### config.mk
export PLATFORM = asap7
export DESIGN_NAME = arq_ack_tx
export DESIGN_NICKNAME = d
export VERILOG_FILES = /design/src/rtl/otn_pkg.sv /design/src/rtl/arq_ack_tx_bit_timer.sv /design/src/rtl/arq_ack_tx.sv
export SDC_FILE = /design/constraint.sdc
export NUM_CORES = 1
export LEC_CHECK = 0
export ABC_AREA = 0
export BUFFER_PORTS_ARGS = -buffer_cell BUFx2_ASAP7_75t_R
export CAP_MARGIN = 20
export CORE_UTILIZATION = 56
export CORNER = TC
export CTS_CLUSTER_DIAMETER = 50
export DETAILED_ROUTE_END_ITERATION = 6
export PLACE_DENSITY = 0.81
export SLEW_MARGIN = 20
export SYNTH_ARGS = -nofsm -noshare
export SYNTH_HDL_FRONTEND = slang
export SYNTH_HIERARCHICAL = 1
export SYNTH_MINIMUM_KEEP_SIZE = 0
export SYNTH_SLANG_ARGS = --single-unit
### constraint.sdc
# times in ps, capacitances in fF
create_clock -name i_clk -period 370 [get_ports i_clk]
set_input_delay 18.5 -clock i_clk [delete_from_list [all_inputs] [get_ports i_clk]]
set_output_delay 18.5 -clock i_clk [all_outputs]
set_load 3 [all_outputs]
### src/rtl/otn_pkg.sv
// rtl/otn_pkg.sv - shared types and constants for the ARQ ack transmitter
package otn_pkg;

   typedef enum logic [1:0] {
      ST_IDLE,
      ST_START,
      ST_DATA,
      ST_STOP
   } state_e;

   localparam logic [7:0] ACK_CODE_DEF = 8'h06;
   localparam logic [7:0] NAK_CODE_DEF = 8'h15;

   // start bit + 8 data bits + stop bit
   localparam int WORD_BITS = 10;
   localparam int DATA_BITS = WORD_BITS - 2;

endpackage

### src/rtl/arq_ack_tx_bit_timer.sv
// rtl/arq_ack_tx_bit_timer.sv - bit-period counter with terminal and pre-terminal pulses
module bit_timer #(
   parameter int BIT_CYCLES = 16
) (
   input  logic i_clk,
   input  logic i_rst,
   input  logic i_clear,
   output logic o_tick,
   output logic o_pre_tick
);

   localparam int CW = $clog2(BIT_CYCLES);
   localparam logic [CW-1:0] LAST_CNT = CW'(BIT_CYCLES - 1);
   localparam logic [CW-1:0] PRE_CNT  = CW'(BIT_CYCLES - 2);

   logic [CW-1:0] cnt_q, cnt_d;

   assign o_tick = (cnt_q == LAST_CNT);
   // lets the parent register a pulse that lands exactly on the terminal cycle
   assign o_pre_tick = (cnt_q == PRE_CNT) && !i_clear;

   always_comb begin
      cnt_d = cnt_q + CW'(1);
      if (i_clear || o_tick) begin
         cnt_d = '0;
      end
   end

   always_ff @(posedge i_clk or negedge i_rst) begin
      if (!i_rst) begin
         cnt_q <= '0;
      end else begin
         cnt_q <= cnt_d;
      end
   end

endmodule

### src/rtl/arq_ack_tx.sv
// rtl/arq_ack_tx.sv - serializes one ACK/NAK word per received frame onto the ack line
module arq_ack_tx
   import otn_pkg::*;
#(
   parameter int         BIT_CYCLES = 16,
   parameter logic [7:0] ACK_CODE   = ACK_CODE_DEF,
   parameter logic [7:0] NAK_CODE   = NAK_CODE_DEF
) (
   input  logic       i_clk,
   input  logic       i_rst,
   input  logic       i_arq_en,
   input  logic       i_frame_done,
   input  logic [7:0] i_crc_calc,
   input  logic [7:0] i_crc_rx,
   output logic       o_otn_rx_ack,
   output logic       o_busy,
   output logic       o_ack_sent,
   output logic [7:0] o_nak_count,
   output logic       o_overrun
);

   localparam logic [2:0] LAST_IDX = 3'(DATA_BITS - 1);

   state_e     state_q, state_d;
   logic [2:0] idx_q, idx_d;
   logic [7:0] word_q, word_d;
   logic       pend_full_q, pend_full_d;
   logic       pend_match_q, pend_match_d;
   logic       line_q, line_d;
   logic       busy_q, busy_d;
   logic       ack_sent_q, ack_sent_d;
   logic [7:0] nak_q, nak_d;
   logic       overrun_q, overrun_d;

   logic tick, pre_tick;
   logic ev, ev_match;
   logic load, load_match, slot_taken;

   assign ev       = i_frame_done & i_arq_en;
   assign ev_match = (i_crc_calc == i_crc_rx);

   bit_timer #(
      .BIT_CYCLES(BIT_CYCLES)
   ) u_bit_timer (
      .i_clk     (i_clk),
      .i_rst     (i_rst),
      .i_clear   (state_q == ST_IDLE),
      .o_tick    (tick),
      .o_pre_tick(pre_tick)
   );

   always_comb begin
      state_d      = state_q;
      idx_d        = idx_q;
      word_d       = word_q;
      pend_full_d  = pend_full_q;
      pend_match_d = pend_match_q;
      line_d       = line_q;
      nak_d        = nak_q;
      overrun_d    = overrun_q;
      load         = 1'b0;
      load_match   = ev_match;
      slot_taken   = 1'b0;

      case (state_q)
         ST_IDLE: begin
            if (pend_full_q) begin
               load       = 1'b1;
               load_match = pend_match_q;
               slot_taken = 1'b1;
            end else if (ev) begin
               load = 1'b1;
            end
         end
         ST_START: begin
            if (tick) begin
               state_d = ST_DATA;
               idx_d   = '0;
               line_d  = word_q[0];
               word_d  = {1'b0, word_q[7:1]};
            end
         end
         ST_DATA: begin
            if (tick) begin
               if (idx_q == LAST_IDX) begin
                  state_d = ST_STOP;
                  line_d  = 1'b1;
               end else begin
                  idx_d  = idx_q + 3'd1;
                  line_d = word_q[0];
                  word_d = {1'b0, word_q[7:1]};
               end
            end
         end
         ST_STOP: begin
            if (tick) begin
               if (pend_full_q) begin
                  load       = 1'b1;
                  load_match = pend_match_q;
                  slot_taken = 1'b1;
               end else begin
                  state_d = ST_IDLE;
                  line_d  = 1'b1;
               end
            end
         end
         default: begin
            state_d = ST_IDLE;
            line_d  = 1'b1;
         end
      endcase

      if (load) begin
         state_d = ST_START;
         line_d  = 1'b0;
         word_d  = load_match ? ACK_CODE : NAK_CODE;
         if (!load_match && (nak_q != 8'hFF)) begin
            nak_d = nak_q + 8'd1;
         end
      end

      if (slot_taken) begin
         pend_full_d = 1'b0;
      end

      // an event in IDLE with an empty slot went straight to the shifter above
      if (ev && !((state_q == ST_IDLE) && !pend_full_q)) begin
         if (pend_full_q && !slot_taken) begin
            overrun_d = 1'b1;
         end else begin
            pend_full_d  = 1'b1;
            pend_match_d = ev_match;
         end
      end

      busy_d     = (state_d != ST_IDLE);
      ack_sent_d = (state_q == ST_STOP) && pre_tick;
   end

   always_ff @(posedge i_clk or negedge i_rst) begin
      if (!i_rst) begin
         state_q      <= ST_IDLE;
         idx_q        <= '0;
         word_q       <= '0;
         pend_full_q  <= 1'b0;
         pend_match_q <= 1'b0;
         line_q       <= 1'b1;
         busy_q       <= 1'b0;
         ack_sent_q   <= 1'b0;
         nak_q        <= '0;
         overrun_q    <= 1'b0;
      end else begin
         state_q      <= state_d;
         idx_q        <= idx_d;
         word_q       <= word_d;
         pend_full_q  <= pend_full_d;
         pend_match_q <= pend_match_d;
         line_q       <= line_d;
         busy_q       <= busy_d;
         ack_sent_q   <= ack_sent_d;
         nak_q        <= nak_d;
         overrun_q    <= overrun_d;
      end
   end

   assign o_otn_rx_ack = line_q;
   assign o_busy       = busy_q;
   assign o_ack_sent   = ack_sent_q;
   assign o_nak_count  = nak_q;
   assign o_overrun    = overrun_q;

endmodule

### asap7_excerpts/config.mk
# Excerpt of asap7/config.mk
# The design's config.mk overrides what is set with ?=.
export DONT_USE_CELLS          = *x1p*_ASAP7* *xp*_ASAP7*
export DONT_USE_CELLS          += SDF* ICG*
export IO_PLACER_H             ?= M4
export IO_PLACER_V             ?= M5
export MIN_ROUTING_LAYER       ?= M2
export MIN_CLK_ROUTING_LAYER   ?= M4
export MAX_ROUTING_LAYER       ?= M7
### asap7_excerpts/tech.lef
# Excerpt of asap7/lef/asap7_tech_1x_201209.lef
LAYER M2
  TYPE ROUTING ;
  DIRECTION HORIZONTAL ;
  WIDTH 0.018 ;
  PITCH 0.045 0.036 ;
END M2
LAYER M3
  TYPE ROUTING ;
  DIRECTION VERTICAL ;
  PITCH 0.036 ;
  WIDTH 0.018 ;
END M3
LAYER M4
  TYPE ROUTING ;
  DIRECTION HORIZONTAL ;
  PITCH 0.048 ;
  WIDTH 0.024 ;
END M4
LAYER M5
  TYPE ROUTING ;
  DIRECTION VERTICAL ;
  PITCH 0.048 ;
  WIDTH 0.024 ;
END M5
LAYER M6
  TYPE ROUTING ;
  DIRECTION HORIZONTAL ;
  PITCH 0.064 ;
  WIDTH 0.032 ;
END M6
LAYER M7
  TYPE ROUTING ;
  DIRECTION VERTICAL ;
  PITCH 0.064 ;
  WIDTH 0.032 ;
  TYPE ROUTING ;
  DIRECTION VERTICAL ;
END M7
# Excerpt of asap7/lef/asap7sc7p5t_28_R_1x_220121a.lef
SITE asap7sc7p5t
  CLASS CORE ;
  SIZE 0.054 BY 0.270 ;
END asap7sc7p5t
### asap7_excerpts/setRC.tcl
# Excerpt of asap7/setRC.tcl
# Resistance in kohm and capacitance in fF, per um of wire. Final timing uses extracted values instead.
set_layer_rc -layer M2 -resistance 4.62311E-02 -capacitance 1.84542E-01
set_layer_rc -layer M3 -resistance 3.63251E-02 -capacitance 1.53955E-01
set_layer_rc -layer M4 -resistance 2.03083E-02 -capacitance 1.89434E-01
set_layer_rc -layer M5 -resistance 1.93005E-02 -capacitance 1.71593E-01
set_layer_rc -layer M6 -resistance 1.18619E-02 -capacitance 1.76146E-01
set_layer_rc -layer M7 -resistance 1.25311E-02 -capacitance 1.47030E-01
set_wire_rc -signal -resistance 3.23151E-02 -capacitance 1.73323E-01
set_wire_rc -clock -resistance 5.13971E-02 -capacitance 1.44549E-01
### asap7_excerpts/cells.lib
/* Excerpt of the cell library that the flow read, with its values unchanged. It holds, for a
   selection of cell families, the type with the most total area after synthesis. It also covers
   part of the worst setup path after layout. Delay tables are given for some arcs of that path, cut
   to the rows and columns near its slews and loads. Of an arc's conditions, only those that set its
   delay on the path are kept. Units and nominal conditions, the same in each file, are given once.
   Everything else is left out. */
/* asap7/lib/NLDM/asap7sc7p5t_AO_RVT_TT_nldm_211120.lib.gz */
library (asap7sc7p5t_AO_RVT_TT_nldm_211120) {
  delay_model : table_lookup;
  capacitive_load_unit (1,ff);
  leakage_power_unit : "1pW";
  time_unit : "1ps";
  voltage_unit : "1V";
  input_threshold_pct_fall : 50;
  input_threshold_pct_rise : 50;
  nom_temperature : 25;
  nom_voltage : 0.7;
  output_threshold_pct_fall : 50;
  output_threshold_pct_rise : 50;
  slew_lower_threshold_pct_fall : 10;
  slew_lower_threshold_pct_rise : 10;
  slew_upper_threshold_pct_fall : 90;
  slew_upper_threshold_pct_rise : 90;
  operating_conditions (PVT_0P7V_25C) {
    process : 1;
    temperature : 25;
    voltage : 0.7;
  }
  lu_table_template (delay_template_7x7_x1) {
    variable_1 : input_net_transition;
    variable_2 : total_output_net_capacitance;
  }
  cell (AO221x1_ASAP7_75t_R) {
    area : 0.1458;
    pin (Y) {
      direction : output;
      function : "(A1 * A2) + (B1 * B2) + (C)";
      max_capacitance : 46.08;
      timing () {
        related_pin : "C";
        timing_sense : positive_unate;
        timing_type : combinational;
        when : "(A1 * !A2 * !B1 * !B2)";
        cell_rise (delay_template_7x7_x1) {
          index_1 ("10, 20");
          index_2 ("2.88, 5.76");
          values ( \
            "28.7486, 40.2784", \
            "32.0901, 43.6086" \
          );
        }
      }
    }
    pin (A1) {
      direction : input;
      capacitance : 0.47191;
    }
    pin (A2) {
      direction : input;
      capacitance : 0.437606;
    }
    pin (B1) {
      direction : input;
      capacitance : 0.517836;
    }
    pin (B2) {
      direction : input;
      capacitance : 0.484954;
    }
    pin (C) {
      direction : input;
      capacitance : 0.481658;
    }
  }
}
/* asap7/lib/NLDM/asap7sc7p5t_INVBUF_RVT_TT_nldm_220122.lib.gz */
library (asap7sc7p5t_INVBUF_RVT_TT_nldm_211120) {
  lu_table_template (delay_template_7x7_x1) {
    variable_1 : input_net_transition;
    variable_2 : total_output_net_capacitance;
  }
  cell (BUFx3_ASAP7_75t_R) {
    area : 0.08748;
    pin (Y) {
      direction : output;
      function : "A";
      max_capacitance : 92.16;
      timing () {
        related_pin : "A";
        timing_sense : positive_unate;
        timing_type : combinational;
        cell_rise (delay_template_7x7_x1) {
          index_1 ("10, 20, 40, 80");
          index_2 ("1.44, 2.88, 5.76, 11.52");
          values ( \
            "17.108, 19.5031, 23.7218, 31.6066", \
            "20.3993, 22.7706, 26.961, 34.7612", \
            "25.6271, 28.069, 32.3295, 40.228", \
            "32.6833, 35.2581, 39.5581, 47.4627" \
          );
        }
      }
    }
    pin (A) {
      direction : input;
      capacitance : 0.62959;
    }
  }
  cell (INVx1_ASAP7_75t_R) {
    area : 0.04374;
    leakage_power () {
      value : 51.1588;
    }
    pin (Y) {
      direction : output;
      function : "!A";
      max_capacitance : 46.08;
    }
    pin (A) {
      direction : input;
      capacitance : 0.619928;
    }
  }
}
/* asap7/lib/NLDM/asap7sc7p5t_OA_RVT_TT_nldm_211120.lib.gz */
library (asap7sc7p5t_OA_RVT_TT_nldm_211120) {
  lu_table_template (delay_template_7x7_x1) {
    variable_1 : input_net_transition;
    variable_2 : total_output_net_capacitance;
  }
  cell (OA21x2_ASAP7_75t_R) {
    area : 0.10206;
    pin (Y) {
      direction : output;
      function : "(A1 * B) + (A2 * B)";
      max_capacitance : 92.16;
      timing () {
        related_pin : "B";
        timing_sense : positive_unate;
        timing_type : combinational;
        when : "(A1 * !A2)";
        cell_rise (delay_template_7x7_x1) {
          index_1 ("5, 10");
          index_2 ("1.44, 2.88");
          values ( \
            "21.7928, 25.4705", \
            "22.9436, 26.6196" \
          );
        }
      }
    }
    pin (A1) {
      direction : input;
      capacitance : 0.554684;
    }
    pin (A2) {
      direction : input;
      capacitance : 0.584891;
    }
    pin (B) {
      direction : input;
      capacitance : 0.572654;
    }
  }
}
/* asap7/lib/NLDM/asap7sc7p5t_SEQ_RVT_TT_nldm_220123.lib */
library (asap7sc7p5t_SEQ_RVT_TT_nldm_220123) {
  cell (DFFASRHQNx1_ASAP7_75t_R) {
    area : 0.37908;
    leakage_power () {
      value : 288.555;
    }
    pin (QN) {
      direction : output;
      function : "IQN";
      max_capacitance : 46.08;
    }
    pin (CLK) {
      direction : input;
      capacitance : 0.462899;
    }
    pin (D) {
      direction : input;
      capacitance : 0.561679;
    }
    pin (RESETN) {
      direction : input;
      capacitance : 0.73979;
    }
    pin (SETN) {
      direction : input;
      capacitance : 1.07945;
    }
    ff (IQN,IQNN) {
      clear : "!SETN";
      clocked_on : "CLK";
      next_state : "!D";
      preset : "!RESETN";
    }
  }
}
/* asap7/lib/NLDM/asap7sc7p5t_SIMPLE_RVT_TT_nldm_211120.lib.gz */
library (asap7sc7p5t_SIMPLE_RVT_TT_nldm_211120) {
  lu_table_template (delay_template_7x7_x1) {
    variable_1 : input_net_transition;
    variable_2 : total_output_net_capacitance;
  }
  cell (AND3x1_ASAP7_75t_R) {
    area : 0.08748;
    pin (Y) {
      direction : output;
      function : "(A * B * C)";
      max_capacitance : 46.08;
      timing () {
        related_pin : "C";
        timing_sense : positive_unate;
        timing_type : combinational;
        cell_rise (delay_template_7x7_x1) {
          index_1 ("10, 20, 40");
          index_2 ("0.72, 1.44, 2.88");
          values ( \
            "24.2844, 28.0267, 34.4878", \
            "26.0358, 29.7683, 36.2138", \
            "28.9377, 32.7618, 39.3041" \
          );
        }
      }
    }
    pin (A) {
      direction : input;
      capacitance : 0.589755;
    }
    pin (B) {
      direction : input;
      capacitance : 0.553015;
    }
    pin (C) {
      direction : input;
      capacitance : 0.55229;
    }
  }
  cell (NOR2x1_ASAP7_75t_R) {
    area : 0.08748;
    pin (Y) {
      direction : output;
      function : "(!A * !B)";
      max_capacitance : 46.08;
      timing () {
        related_pin : "B";
        timing_sense : negative_unate;
        timing_type : combinational;
        cell_rise (delay_template_7x7_x1) {
          index_1 ("20, 40");
          index_2 ("1.44, 2.88");
          values ( \
            "15.8252, 21.623", \
            "20.4139, 27.8606" \
          );
        }
      }
    }
    pin (A) {
      direction : input;
      capacitance : 1.00136;
    }
    pin (B) {
      direction : input;
      capacitance : 1.01718;
    }
  }
  cell (OR4x1_ASAP7_75t_R) {
    area : 0.10206;
    pin (Y) {
      direction : output;
      function : "(A) + (B) + (C) + (D)";
      max_capacitance : 46.08;
      timing () {
        related_pin : "D";
        timing_sense : positive_unate;
        timing_type : combinational;
        cell_rise (delay_template_7x7_x1) {
          index_1 ("20, 40, 80");
          index_2 ("0.72, 1.44");
          values ( \
            "19.8108, 22.9483", \
            "24.6155, 27.7751", \
            "31.056, 34.2735" \
          );
        }
      }
    }
    pin (A) {
      direction : input;
      capacitance : 0.596175;
    }
    pin (B) {
      direction : input;
      capacitance : 0.551855;
    }
    pin (C) {
      direction : input;
      capacitance : 0.547777;
    }
    pin (D) {
      direction : input;
      capacitance : 0.567232;
    }
  }
  cell (XNOR2x2_ASAP7_75t_R) {
    area : 0.16038;
    leakage_power () {
      value : 236.537;
    }
    pin (Y) {
      direction : output;
      function : "(A * B) + (!A * !B)";
      max_capacitance : 92.16;
    }
    pin (A) {
      direction : input;
      capacitance : 0.972655;
    }
    pin (B) {
      direction : input;
      capacitance : 0.940348;
    }
  }
}
; ---- Use of the excerpt's cells after synthesis
[synth_cells_by_type]
columns = cell_type, count, area_um2
row1 = DFFASRHQNx1, 28, 10.614
row2 = XNOR2x2, 9, 1.443
row3 = INVx1, 26, 1.137
row4 = OA21x2, 6, 0.612
row5 = OR4x1, 6, 0.612
row6 = AND3x1, 6, 0.525
row7 = NOR2x1, 5, 0.437
row8 = AO221x1, 1, 0.146
row9 = other types (26), 76, 8.106
row10 = total, 163, 23.634

; ---- Cell delays on the worst setup path of the routed design
; Extracted parasitics: loads include the wires, and delays are computed at the effective capacitance, not at the whole load.
[layout_path_start]
path_type = reg2reg
launch_clk_at_ps = 51.7
[layout_arcs]
columns = cell_type, pins, edge_in_out, wire_delay_in_ps, in_slew_ps, load_fF, cell_delay_ps, t_out_ps
row1 = DFFASRHQNx1, CLK->QN, rise->fall, 0.0, 45.6, 1.44, 70.0, 121.6
row2 = OR3x1, B->Y, fall->fall, 0.1, 27.6, 1.94, 38.3, 160.0
row3 = NOR2x1, B->Y, fall->rise, 0.2, 20.8, 1.54, 16.4, 176.6
row4 = BUFx3, A->Y, rise->rise, 0.1, 22.3, 8.78, 31.3, 208.0
row5 = AND3x1, C->Y, rise->rise, 0.9, 31.2, 2.04, 34.1, 243.0
row6 = OA211x2, A2->Y, rise->rise, 0.2, 25.2, 0.53, 28.8, 272.0
row7 = AO221x1, C->Y, rise->rise, 0.0, 10.6, 4.93, 36.8, 308.8
row8 = BUFx3, A->Y, rise->rise, 0.4, 50.9, 5.72, 34.1, 343.4
row9 = OR4x1, D->Y, rise->rise, 0.2, 22.1, 0.63, 19.9, 363.5
row10 = OA21x2, B->Y, rise->rise, 0.0, 9.4, 0.78, 21.1, 384.6
[layout_path_end]
arrival_time_ps = 384.7
required_ps = 409.1
slack_ps = 24.4

==> reports/results.tsv <==
stage	metric	value	unit
synthesis	yosysTopAreaCell	DFFASRHQNx1	
placement	pre_cts_ws	32.5	ps
critical_path	crit_buf_inv	2	
cts	cts_buffers	3	
critical_path	cp-start-kind	flop	
timing	fin_setup_tns	0	ps
final_layout	nets	251	
synthesis	synth_top_area_frac	0.449	
power	cellPowerDensity	4160	nW/um^2
floorplanning	io_pins	32	
grt	grt_max_degree	28	
grt	grt_usage	0.0730	
timing	min_period	346	ps
timing	timing.final.crit_share	0.934	
synthesis	netlist_area	23.6	um^2
critical_path	required	409	ps
critical_path	max_stage_delay	70	ps
cts	insertion_delay	52	ps
route	wire_per_inst	1.42	um
route	vias_per_cell	5.95	
grt	grt_pass1_wl	670	um
cts	clock_path_buffers	2	
floorplanning	coreArea	39.9	um^2
cts	clock-root-buffer	BUFx2	
critical_path	criticalPathCategory	reg -> reg	
cts	cts.clk_slew.worst_paths	46	ps
timing	fin_ws	24.4	ps
floorplanning	die_area	72.2	um^2
grt	gr-total-overflow	0	
synthesis	synth_cell_types	34	
final_layout	final_cells	276	
route	drc	0	
cts	cts_tree	done	
timing	hold_viol_final	0	
final_layout	drive_gt1_frac	0.348	
critical_path	critical_path.top_delay_family	simple AND/OR/NAND/NOR gates	
critical_path	cp_cell_sequence	OR3x1 > NOR2x1 > BUFx3 > AND3x1 > OA211x2 > AO221x1 > BUFx3 > OR4x1 > OA21x2	
critical_path	cp.arrival	385	ps
power	max-vdd-ir-drop	2.12	mV
cts	cts_htree_levels	1	
cts	cts.sinks	28	
final_layout	diodes	0	
run_status	status	finished, final reports clean	
timing	tightest_slew	115	ps
timing	maxSlewViolCount	0	
route	ant_nets	0	
critical_path	endpoint_kind	flop	
critical_path	worst_path_max_delay_cell	DFFASRHQNx1	
synthesis	ys_ff_latch	28	
floorplanning	die_h	8.50	um
run	max_cap_violations	0	
synthesis	syn_inst	163	
final_layout	fillers	201	
synthesis	synth.area.top_cells	DFFASRHQNx1 45%, XNOR2x2 6.1%, INVx1 4.8%	
synthesis	ys_seq_area_frac	0.449	
timing	rsz0062_at_grt	no	
route	drt-initial-drc-count	29	
route	routed_wl	393	um
floorplanning	die_w	8.50	um
timing	final.setup_skew	4.26	ps
final_layout	final_core_util	0.727	
synthesis	syn_avg_cell_area	0.145	um^2
timing	slew_headroom	0.639	
placement	place_hpwl	312	um
grt	grt_pass1_vias	1609	
timing	max_freq	2.89	GHz
critical_path	cp_max_fo	11	
floorplanning	start_util	0.592	
route	firstDrtPassIters	2	
placement	port_buffers	31	
timing	finalSetupViolCount	0	
floorplanning	rows	23	
critical_path	path_common_cell	BUFx3	
placement	gp_congestion	0.521	
route	vias	1643	
hold_path	hold_path.class	in -> reg	
placement	place_inst	267	
final_layout	area_growth	22.7	%
power	power.leakage	24.2	nW
synthesis	ys_warn_count	33	
==> synth_stat cells, drive strengths merged <==
library cell	number
DFFASRHQN	28
INV	28
XNOR2	13
AO21	11
NAND2	10
OR3	10
AND3	7
AND2	6
OA21	6
OR4	6
BUF	5
NOR2	5
OAI21	5
OR2	4
OA211	3
AND4	2
AOI211	2
TIEHI	2
AND5	1
AO221	1
AO22	1
AO32	1
AOI21	1
AOI22	1
NOR3	1
OA31	1
OR5	1
XOR2	1
==> through the flow <==
step / area, um^2 / hold slack, ps / power [W]
2_1_floorplan: 24.8 / -8.17 / 0.0000724
3_3_place_gp: 28.2 / 42.9 / 0.0000780
3_5_place_dp: 28.2 / 43.2 / 0.0000782
4_1_cts: 29.0 / 7.17 / 0.000121
5_1_grt: 29.0 / 7.46 / 0.000123
6_report: 29.0 / 6.60 / 0.000121
==> tightest hold or removal path, stage by stage <==
cell	delay (ps)
BUFx2	15
NAND2x1	16
OR4x1	22
NAND2x1	8
==> routing by layer <==
| metal | wire length, um | vias up | track usage |
|---|---|---|---|
| M1 | - | 638 | - |
| M2 | 140 | 878 | 0.159 |
| M3 | 191 | 116 | 0.144 |
| M4 | 51 | 11 | 0.0339 |
| M5 | 10 | 0 | 0.0219 |
| M6 | 0 | 0 | 0 |
| M7 | 0 | - | 0 |
==> kinds of logic (layout without fill, tap and decap cells) <==
| family | count (synthesis) | after routing | synth area share |
|---|---|---|---|
| compound gates | 33 | 33 | 0.158 |
| flops | 28 | 28 | 0.449 |
| simple gates | 53 | 53 | 0.210 |
| xor+xnor | 14 | 14 | 0.0975 |
| other cells | 2 | 28 | 0.00370 |
| buf+inv | 33 | 74 | 0.0820 |
==> power breakdown <==
group / internal (W) / total [W] / switching [W]
Sequential: 0.0000630 / 0.0000631 / 0.000000119
Clock: 0.0000175 / 0.0000439 / 0.0000264
Combinational: 0.00000703 / 0.0000135 / 0.00000645
==> final timing paths <==
check | depth (start not counted) | end | slack, ps | startpoint
max | 9 | o_nak_count[6] | 24 | u_bit_timer/cnt_q[2]
min | 4 | o_overrun | 7 | i_arq_en
max reg2reg | 9 | o_nak_count[6] | 24 | u_bit_timer/cnt_q[2]
min reg2reg | 1 | o_overrun | 55 | o_overrun
max in group asynchronous | 5 | pend_full_q | 299 | i_rst
min in group asynchronous | 5 | o_otn_rx_ack | 7 | i_rst
==> state kept, by name (all words and copies together) (netlist names) <==
register	cells
idx_q	3
o_ack_sent	1
o_busy	1
o_nak_count	8
o_otn_rx_ack	1
o_overrun	1
pend_full_q	1
pend_match_q	1
state_q	2
u_bit_timer/cnt_q	4
word_q	5
==> what timing repair did <==
item,4_1_cts,5_1_grt
gates resized for setup,0,0
setup buffers,0,0
hold endpoints to repair,28,0
hold buffers,5,0
==> placed cells by master, fill, tap and decap left out <==
cell	n
XNOR2x1	4
AND3x1	6
AO221x1	1
OA31x2	1
INVx1	26
AOI211x1	2
NOR3x1	1
TIEHIx1	28
AO22x1	1
OA21x2	6
INVx2	1
OA211x2	3
AND5x1	1
AND2x2	6
AND3x2	1
AOI21x1	1
NAND2x1	9
OR2x2	4
AO32x1	1
XOR2x2	1
DFFASRHQNx1	28
OR3x1	10
OAI21x1	5
AND4x1	2
BUFx3	6
NOR2x1	5
INVx4	1
AOI22x1	1
XNOR2x2	9
BUFx2	39
AO21x1	11
OR4x1	6
OR5x1	1
NAND2x2	1
BUFx8	1
==> layout make-up <==
cell class / count / area [um^2] / area share
multi-input cells: 100 / 11.0 / 0.379
tie cells: 28 / 1.22 / 0.0422
clock buffers: 4 / 0.394 / 0.0136
repair buffers: 42 / 3.15 / 0.109
inverters: 28 / 1.28 / 0.0442
flip-flops and latches: 28 / 10.6 / 0.366
well taps: 46 / 1.34 / 0.0463
Power figures use the tool's default switching activity.
